<file path="config.mk">
export PLATFORM = ihp-sg13g2
export DESIGN_NAME = multicycle_core
export DESIGN_NICKNAME = d
export VERILOG_FILES = /design/src/rtl/multicycle_pkg.sv /design/src/rtl/multicycle_core_alu.sv /design/src/rtl/multicycle_core.sv
export SDC_FILE = /design/constraint.sdc
export NUM_CORES = 2
export LEC_CHECK = 0
export ABC_AREA = 1
export BUFFER_PORTS_ARGS = -buffer_cell sg13g2_buf_2
export CORE_MARGIN = 22
export CORE_UTILIZATION = 63
export CTS_BUF_LIST = sg13g2_buf_16
export DETAILED_ROUTE_END_ITERATION = 12
export PLACE_DENSITY = 0.94
export SLEW_MARGIN = 20
export SYNTH_ARGS = -nofsm -noshare
export SYNTH_HDL_FRONTEND = slang
export SYNTH_SLANG_ARGS = --single-unit
</file>
<file path="constraint.sdc">
create_clock -name clk -period 23.7 [get_ports clk]
set_input_delay 1.185 -clock clk [delete_from_list [all_inputs] [get_ports clk]]
set_output_delay 1.185 -clock clk [all_outputs]
set_load 0.03 [all_outputs]
</file>
<file path="src/rtl/multicycle_pkg.sv">
// Shared types and encodings for the multicycle MIPS-subset core.
// Holds the FSM states, the ALU operations and the opcode/funct values.
package multicycle_pkg;

    typedef enum logic [3:0] {
        S_FETCH,
        S_DECODE,
        S_MEMADR,
        S_MEMRD,
        S_MEMWB,
        S_MEMWR,
        S_EXEC,
        S_RWB,
        S_ADDI,
        S_IWB,
        S_BRANCH,
        S_JUMP,
        S_HALT
    } state_t;

    typedef enum logic [2:0] {
        ALU_ADD,
        ALU_SUB,
        ALU_AND,
        ALU_OR,
        ALU_NOR,
        ALU_SLT
    } alu_op_t;

    localparam logic [5:0] OP_RTYPE = 6'h00;
    localparam logic [5:0] OP_LW    = 6'h23;
    localparam logic [5:0] OP_SW    = 6'h2B;
    localparam logic [5:0] OP_BEQ   = 6'h04;
    localparam logic [5:0] OP_ADDI  = 6'h08;
    localparam logic [5:0] OP_J     = 6'h02;

    localparam logic [5:0] FN_ADD = 6'h20;
    localparam logic [5:0] FN_SUB = 6'h22;
    localparam logic [5:0] FN_AND = 6'h24;
    localparam logic [5:0] FN_OR  = 6'h25;
    localparam logic [5:0] FN_NOR = 6'h27;
    localparam logic [5:0] FN_SLT = 6'h2A;

    function automatic logic funct_valid(input logic [5:0] fn);
        return (fn == FN_ADD) || (fn == FN_SUB) || (fn == FN_AND) ||
               (fn == FN_OR)  || (fn == FN_NOR) || (fn == FN_SLT);
    endfunction

    function automatic alu_op_t funct_alu_op(input logic [5:0] fn);
        alu_op_t op;
        case (fn)
            FN_SUB:  op = ALU_SUB;
            FN_AND:  op = ALU_AND;
            FN_OR:   op = ALU_OR;
            FN_NOR:  op = ALU_NOR;
            FN_SLT:  op = ALU_SLT;
            default: op = ALU_ADD;
        endcase
        return op;
    endfunction

endpackage

</file>
<file path="src/rtl/multicycle_core_alu.sv">
// Combinational ALU for the multicycle core; zero flag feeds the beq decision.
module mc_alu
    import multicycle_pkg::*;
#(
    parameter int DATA_W = 32
) (
    input  logic [DATA_W-1:0] a,
    input  logic [DATA_W-1:0] b,
    input  alu_op_t           op,
    output logic [DATA_W-1:0] y,
    output logic              zero
);

    always_comb begin
        y = '0;
        case (op)
            ALU_ADD: y = a + b;
            ALU_SUB: y = a - b;
            ALU_AND: y = a & b;
            ALU_OR:  y = a | b;
            ALU_NOR: y = ~(a | b);
            ALU_SLT: y = DATA_W'($signed(a) < $signed(b));
            default: y = '0;
        endcase
        zero = (y == '0);
    end

endmodule

</file>
<file path="src/rtl/multicycle_core.sv">
// Multicycle MIPS-subset CPU: control FSM, register file and PC logic around mc_alu,
// talking to a single-port word-addressed memory through a req/ready handshake.
module multicycle_core
    import multicycle_pkg::*;
#(
    parameter int DATA_W   = 32,
    parameter int ADDR_W   = 8,
    parameter int NREGS    = 32,
    parameter int PC_START = 100,
    parameter int PC_END   = 114
) (
    input  logic              clk,
    input  logic              reset,
    output logic              mem_req,
    output logic              mem_we,
    output logic [ADDR_W-1:0] mem_addr,
    output logic [DATA_W-1:0] mem_wdata,
    input  logic [DATA_W-1:0] mem_rdata,
    input  logic              mem_ready,
    output logic              halted,
    output logic              illegal,
    output logic [ADDR_W-1:0] pc_dbg
);

    localparam int RIDX_W = (NREGS > 1) ? $clog2(NREGS) : 1;

    state_t            state_q, state_d;
    logic [ADDR_W-1:0] pc_q;
    logic [DATA_W-1:0] ir_q, a_q, b_q, mdr_q, alu_out_q;
    logic              illegal_q;

    logic [5:0]        op, funct;
    logic [RIDX_W-1:0] rs, rt, rd;
    logic [DATA_W-1:0] imm, pc_ext;
    logic              fetch_ok, req_c;

    logic [DATA_W-1:0] alu_a, alu_b, alu_y;
    alu_op_t           alu_op;
    logic              alu_zero;

    logic              rf_we;
    logic [RIDX_W-1:0] rf_waddr;
    logic [DATA_W-1:0] rf_wdata;
    logic [DATA_W-1:0] rf_rd [NREGS];

    assign op       = ir_q[31:26];
    assign funct    = ir_q[5:0];
    assign rs       = ir_q[21 +: RIDX_W];
    assign rt       = ir_q[16 +: RIDX_W];
    assign rd       = ir_q[11 +: RIDX_W];
    assign imm      = DATA_W'($signed(ir_q[15:0]));
    assign pc_ext   = DATA_W'(pc_q);
    assign fetch_ok = (int'(pc_q) <= PC_END);

    // Entry 0 is a hard zero, so r0 reads 0 and writes to it simply vanish.
    generate
        for (genvar gi = 0; gi < NREGS; gi++) begin : g_rf
            if (gi == 0) begin : g_zero
                assign rf_rd[gi] = '0;
            end else begin : g_reg
                logic [DATA_W-1:0] r_q;
                always_ff @(posedge clk or posedge reset) begin
                    if (reset)
                        r_q <= '0;
                    else if (rf_we && rf_waddr == RIDX_W'(gi))
                        r_q <= rf_wdata;
                end
                assign rf_rd[gi] = r_q;
            end
        end
    endgenerate

    mc_alu #(.DATA_W(DATA_W)) u_alu (
        .a    (alu_a),
        .b    (alu_b),
        .op   (alu_op),
        .y    (alu_y),
        .zero (alu_zero)
    );

    always_ff @(posedge clk or posedge reset) begin
        if (reset)
            state_q <= S_FETCH;
        else
            state_q <= state_d;
    end

    always_comb begin
        state_d  = state_q;
        req_c    = 1'b0;
        mem_we   = 1'b0;
        mem_addr = alu_out_q[ADDR_W-1:0];
        alu_a    = a_q;
        alu_b    = b_q;
        alu_op   = ALU_ADD;
        rf_we    = 1'b0;
        rf_waddr = rt;
        rf_wdata = alu_out_q;
        case (state_q)
            S_FETCH: begin
                mem_addr = pc_q;
                if (fetch_ok) begin
                    req_c = 1'b1;
                    if (mem_ready) state_d = S_DECODE;
                end else begin
                    state_d = S_HALT;
                end
            end
            S_DECODE: begin
                alu_a = pc_ext;
                alu_b = imm;
                case (op)
                    OP_RTYPE:     state_d = funct_valid(funct) ? S_EXEC : S_HALT;
                    OP_LW, OP_SW: state_d = S_MEMADR;
                    OP_BEQ:       state_d = S_BRANCH;
                    OP_ADDI:      state_d = S_ADDI;
                    OP_J:         state_d = S_JUMP;
                    default:      state_d = S_HALT;
                endcase
            end
            S_MEMADR: begin
                alu_b   = imm;
                state_d = (op == OP_LW) ? S_MEMRD : S_MEMWR;
            end
            S_MEMRD: begin
                req_c = 1'b1;
                if (mem_ready) state_d = S_MEMWB;
            end
            S_MEMWB: begin
                rf_we    = 1'b1;
                rf_wdata = mdr_q;
                state_d  = S_FETCH;
            end
            S_MEMWR: begin
                req_c  = 1'b1;
                mem_we = 1'b1;
                if (mem_ready) state_d = S_FETCH;
            end
            S_EXEC: begin
                alu_op  = funct_alu_op(funct);
                state_d = S_RWB;
            end
            S_RWB: begin
                rf_we    = 1'b1;
                rf_waddr = rd;
                state_d  = S_FETCH;
            end
            S_ADDI: begin
                alu_b   = imm;
                state_d = S_IWB;
            end
            S_IWB: begin
                rf_we   = 1'b1;
                state_d = S_FETCH;
            end
            S_BRANCH: begin
                alu_op  = ALU_SUB;
                state_d = S_FETCH;
            end
            S_JUMP:  state_d = S_FETCH;
            S_HALT:  state_d = S_HALT;
            default: state_d = S_HALT;
        endcase
    end

    // Datapath registers; only the state that owns a register may change it.
    always_ff @(posedge clk or posedge reset) begin
        if (reset) begin
            pc_q      <= ADDR_W'(PC_START);
            ir_q      <= '0;
            a_q       <= '0;
            b_q       <= '0;
            mdr_q     <= '0;
            alu_out_q <= '0;
            illegal_q <= 1'b0;
        end else begin
            case (state_q)
                S_FETCH: begin
                    if (fetch_ok && mem_ready) begin
                        ir_q <= mem_rdata;
                        pc_q <= pc_q + 1'b1;
                    end
                end
                S_DECODE: begin
                    a_q       <= rf_rd[rs];
                    b_q       <= rf_rd[rt];
                    alu_out_q <= alu_y;
                    if (state_d == S_HALT) illegal_q <= 1'b1;
                end
                S_MEMADR, S_EXEC, S_ADDI: alu_out_q <= alu_y;
                S_MEMRD:  if (mem_ready) mdr_q <= mem_rdata;
                S_BRANCH: if (alu_zero) pc_q <= alu_out_q[ADDR_W-1:0];
                S_JUMP:   pc_q <= ir_q[ADDR_W-1:0];
                default:  ;
            endcase
        end
    end

    // Async reset must drop an in-flight request immediately, even though FETCH is the reset state.
    assign mem_req   = req_c & ~reset;
    assign mem_wdata = b_q;
    assign halted    = (state_q == S_HALT);
    assign illegal   = illegal_q;
    assign pc_dbg    = pc_q;

endmodule

</file>
=== Word-level counts from Yosys, hierarchy flattened ===
Cells that the tools add are included.

* Word-level logic and storage cells: 196
* Output and inout bits: 52
* Register bits: 1165
* Bits of input ports: 35

* Order comparisons: 4
* Multiplexer cells: 29
* Bitwise gates (word level): 7
* Add/subtract/negate cells: 3
* Eq/ne operators: 62
* Reduce and logical (&&, ||, !) cells: 52

{| class="wikitable"
|+ Operators with widths
! kind !! count
|-
| 32-bit binary-select mux with 5-bit select || 2
|-
| 32-bit two-way mux || 7
|-
| 32-bit one-hot mux with 6 select lines || 1
|-
| 5-bit == test (second input constant) || 16
|-
| 6-bit == test (second input constant) || 8
|-
| 5-bit by 4-bit == test with 1-bit output (second input constant) || 8
|-
| 32-bit adder || 1
|-
| 32-bit bitwise AND || 1
|-
| 1-bit logical AND || 32
|-
| 32-bit logical NOT || 1
|-
| 32-bit less-than comparator || 1
|-
| 32-bit NOT || 1
|-
| 32-bit OR || 1
|-
| 4-bit one-hot mux with 8 select lines || 1
|-
| 32-bit subtractor || 1
|-
| 4-bit == test (second input constant) || 6
|-
| 8-bit two-way mux || 3
|-
| 8-bit one-hot mux with 3 select lines || 1
|-
| 5-bit by 3-bit == test with 1-bit output (second input constant) || 4
|-
| 4-bit two-way mux || 5
|-
| 4-bit one-hot mux with 5 select lines || 1
|-
| 4-bit by 3-bit == test with 1-bit output (second input constant) || 4
|-
| 3-bit one-hot mux with 5 select lines || 1
|-
| 6-bit greater-or-equal comparator (second input constant) || 2
|-
| other kinds (32) || 48
|}

=== Logic depth before layout (Yosys ltp) ===
* Depth in word-level cells: 11
* Mapped depth: 62

=== By module ===
From an unflattened synthesis, not the netlist that was laid out.

* Cell total of the unflattened synthesis: 9676
* Area total of the unflattened synthesis: 130310.1 µm²

{| class="wikitable"
|+ By module, submodules not included
! module !! cells an instance !! sequential area each (µm²) !! area each (µm²) !! times used
|-
| multicycle_core || 8968 || 57072.0 || 124227.5 || 1
|-
| mc_alu || 708 || 0.0 || 6082.7 || 1
|}

=== Worst setup path before layout ===
Ideal clock, no wire load.

* Kind: register -> register
* From: reg state_q[3]
* To: reg pc_q[4], in the netlist pc_dbg[4]
* Buffers on the path: 7
* Path slack: 20.123 ns
* Arrival: 3.458 ns
* Stages on the path, launching flop included: 61
* Data required time: 23.581 ns
* Setup time: 0.119 ns
* Cell sequence: dfrbpq_1 buf_16 nor2_2 nand2_2 buf_8 nand3_1 buf_8 inv_4 buf_8 nand2_1 nand2_2 inv_2 nor2_2 nor2_2 inv_1 nand2_2 nand2_1 nand2_2 [25 not listed] nand2_2 nand2_2 nand2_2 nand2_2 nand4_1 buf_4 nand2_1 nand2_1 nand3_1 nand3_1 nor2_2 nand2_2 nand2_2 buf_8 nand2_2 buf_8 nand2_2 nand2_2

* Longest elaborated chain between the ends: 9
* Elaborated cells on any way between the ends: 30
* Classes of those cells: add/sub (2); order compare (1); eq/ne (13); mux (5); bitwise (3); reduce/logical (6)

{| class="wikitable"
|+ RTL lines
! what !! RTL line !! text
|-
| start, declared || multicycle_core.sv:27 || <nowiki>state_t state_q, state_d;</nowiki>
|-
| start signal, assigned || multicycle_core.sv:85 || <nowiki>state_q <= state_d;</nowiki>
|-
| parallel branches: the longest is 9 deep, another holds 32-bit subtractor || - ||
|-
| end signal, assigned || multicycle_core.sv:169 || <nowiki>pc_q <= ADDR_W'(PC_START);</nowiki>
|-
| end signal, assigned || multicycle_core.sv:181 || <nowiki>pc_q <= pc_q + 1'b1;</nowiki>
|-
| end signal, assigned || multicycle_core.sv:192 || <nowiki>S_BRANCH: if (alu_zero) pc_q <= alu_out_q[ADDR_W-1:0];</nowiki>
|-
| end, declared || multicycle_core.sv:28 || <nowiki>logic [ADDR_W-1:0] pc_q;</nowiki>
|}

Parallel ways; which one is timed is not known.
A chain may end at the register's enable or synchronous reset.

=== Final worst setup path ===
* From: reg state_q[3]
* To: reg pc_q[3], in the netlist pc_dbg[3]

The elaborated chain is that of the path after synthesis.

==> metrics.yaml <==
numPortBuffers: 86
drt-total-wl_mm: 392.7
syn_to_final_growth_pct: 10.37
clockBufferDepth: 4
ys_seq_area_frac: 0.4633
die_y_um: 486.2
synth_area_leaders: "dfrbpq_1 46%, o21ai_1 12%, nand2_1 9.2%"
cts_tree: "built"
power_uw: 4658
setup_tns_ps: 0
hpwl_mm: 266.2
fp-row-count: 116
crit_start: "state_q[3]$_DFF_PP0_"
nets: 9553
cap_violations: 0
crit_buf_inv: 4
clock-root-buffer: "buf_16"
place_congestion: 0.5928
cts_resized: 0
synth_top_area_cell: "dfrbpq_1"
violations: "max-fanout violations"
crit_fanout: 8
outcome: "finished with violations"
dr_total_vias: 78620
netlist.area_leader.share: 0.4633
dieArea_mm2: 0.2364
slew_headroom: 0.6938
grt_max_degree: 17
finClkSkew_ps: 15.42
drv_fanout: 2
final_hold_viol_count: 0
cellPowerDensity_mw_per_mm2: 34.26
die_width_um: 486.2
regToRegStartpoint: "state_q[3]$_DFF_PP0_"
track_usage: 0.2055
clk_pin_slew_ps: 20
worst_ep_required_time_ps: 24000
grt_pass1_wl_mm: 565.8
post-cts-setup-buffers: 0
synth_cells: 8838
syn_area_mm2: 0.1232
grt-ovfl-total: 0
drt_pass1_iterations: 7
timing.hold.ws_ps: 308.9
fin_crit_ps: 5049
n_tap_cell: 0
ys_types: 34
path_delay_family: "simple AND/OR/NAND/NOR gates"
ir_drop_v: 0.001624
post-route-util: 0.7014
critical-path-slowest-cell: "nand3_1"
grt_pass1_vias: 69910
final_area_mm2: 0.1360
fmax_mhz: 198.0
crit_type: "register to register"
finalCritPeriodShare: 0.2131
drive_gt1_frac: 0.04396
synth.ff_latch_count: 1165
whs_path_depth: 2
antenna_left: 0
h-tree-depth: 5
start_kind: "register"
holdCritStartpoint: "mdr_q[24]$_DFFE_PP0P_"
route.detailed.drc: 0
reg2reg_to: "pc_dbg[3]$_DFFE_PP0P_"
synth.avg_cell_area_um2: 13.94
core_mm2: 0.1938
synth_warnings: 1
hold_path.class: "register to register"
initial_utilization: 0.6355
reg2regPathDepth: 47
syn-num-nets: 8873
pin_count: 87
cts_hold_buffers: 0
antenna_found_initial: 0
p_leak_uw: 4.745
critPathMaxStageDelay_ps: 370
hold_path_end: "mdr_q[24]$_DFFE_PP0P_"
finalMaxSlewViolations: 0
clk_latency_ps: 420
rsz0062_at_grt: "false"
tightest_slew_ps: 767.7
worstSetupEndpointType: "register"
detail_route.vias_per_cell: 8.244
drt_iter0_drc: 11020
r2r_slack_ps: 18650
post_dp_cell_area_mm2: 0.1264
cp_data_arrival_time_ps: 5350
cts.sinks: 1165
setup_violations: 0
wl_per_cell_um: 41.18
numCtsBuffers: 195
==> metal layers <==
metal	wire length, um	vias to the layer above	track usage
Metal1	-	31770	-
Metal2	139500	34990	0.4508
Metal3	151500	10540	0.2928
Metal4	90200	1319	0.09445
Metal5	11480	-	0.008132
==> kinds of logic after synthesis <==
group                  after synthesis  synth area share
AO/OA/AOI/OAI                     2848            0.2170
AND/OR/NAND/NOR                   2739            0.1784
buffers and inverters             1762           0.09381
flip-flops                        1165            0.4633
multiplexers                       314           0.04625
XOR/XNOR                            10          0.001178
==> tightest hold or removal path: cells and delay by family (launching register included) <==
family             cells  cell delay (ps)
DFF                    1              180
AOI/OAI and AO/OA      1               30
and+or+nand+nor        1               60
==> per-stage QoR <==
stage	setup slack (ps)	instances
final	18650	9536
after floorplan	2812	8838
after CTS	18880	9531
after global routing	18340	9531
after global placement	19290	9321
after detailed placement	18990	9321
==> worst max path at each step <==
stage | end | slack (ps) | cells past startpoint
after floorplan | a_q[0]$_DFFE_PP0P_ | 2810 | 1
after global placement | pc_dbg[1]$_DFFE_PP0P_ | 19290 | 47
final | pc_dbg[3]$_DFFE_PP0P_ | 18650 | 47
after detailed placement | pc_dbg[3]$_DFFE_PP0P_ | 18990 | 47
after global routing | pc_dbg[3]$_DFFE_PP0P_ | 18340 | 47
after CTS | pc_dbg[3]$_DFFE_PP0P_ | 18880 | 49
==> cell usage in the layout (no fill, tap or decap), drive strengths merged, types with 55 or more instances in the layout <==
master,synthesis,routed
nand2,1654,1654
o21ai,1579,1579
buf,835,1528
a221oi,70,70
inv,926,927
nand4,96,96
a21o,97,97
nor2,282,282
nand3,517,517
mux2,314,314
a21oi,1018,1018
and2,55,55
a22oi,84,84
dfrbpq,1165,1165
==> report_power, final <==
part	internal [uW]	switching (uW)
Clock	1280	664
Sequential	2660	1.65
Combinational	7.17	33.4
==> cell usage after synthesis <==
library cell,instances
nor4_1,4
nand3_1,517
a21oi_1,1015
buf_8,14
a221oi_1,70
a22oi_1,84
o21ai_1,1579
nor3_1,37
nor2b_1,35
inv_2,5
dlygate4sd2_1,1
and2_1,55
a21oi_2,3
nor2b_2,2
nand2_2,89
inv_1,915
a21o_1,97
nor2_2,18
xor2_1,1
or2_1,4
nand4_1,96
buf_1,803
nand2_1,1565
xnor2_1,9
buf_16,2
buf_4,12
inv_4,6
nor2_1,264
dfrbpq_1,1165
nand3b_1,14
mux2_1,314
nand2b_1,36
and3_1,3
buf_2,4
==> area by class of cell <==
type | instances | area (um2)
Multi-Input combinational cell | 5911 | 54560
Timing Repair Buffer | 1319 | 9729
Fill cell | 7377 | 57890
Clock inverter | 1 | 10.89
Inverter | 926 | 5082
Antenna cell | 5 | 27.22
Clock buffer | 209 | 9480
Sequential cell | 1165 | 57070
==> flip-flops by register name, indices dropped and copies added, names as in the netlist <==
register	flops
illegal	1
alu_out_q	32
a_q	32
ir_q	32
pc_dbg	8
state_q	4
mem_wdata	32
mdr_q	32
g_rf.g_reg.r_q	992
Power figures use the tool's default switching activity.
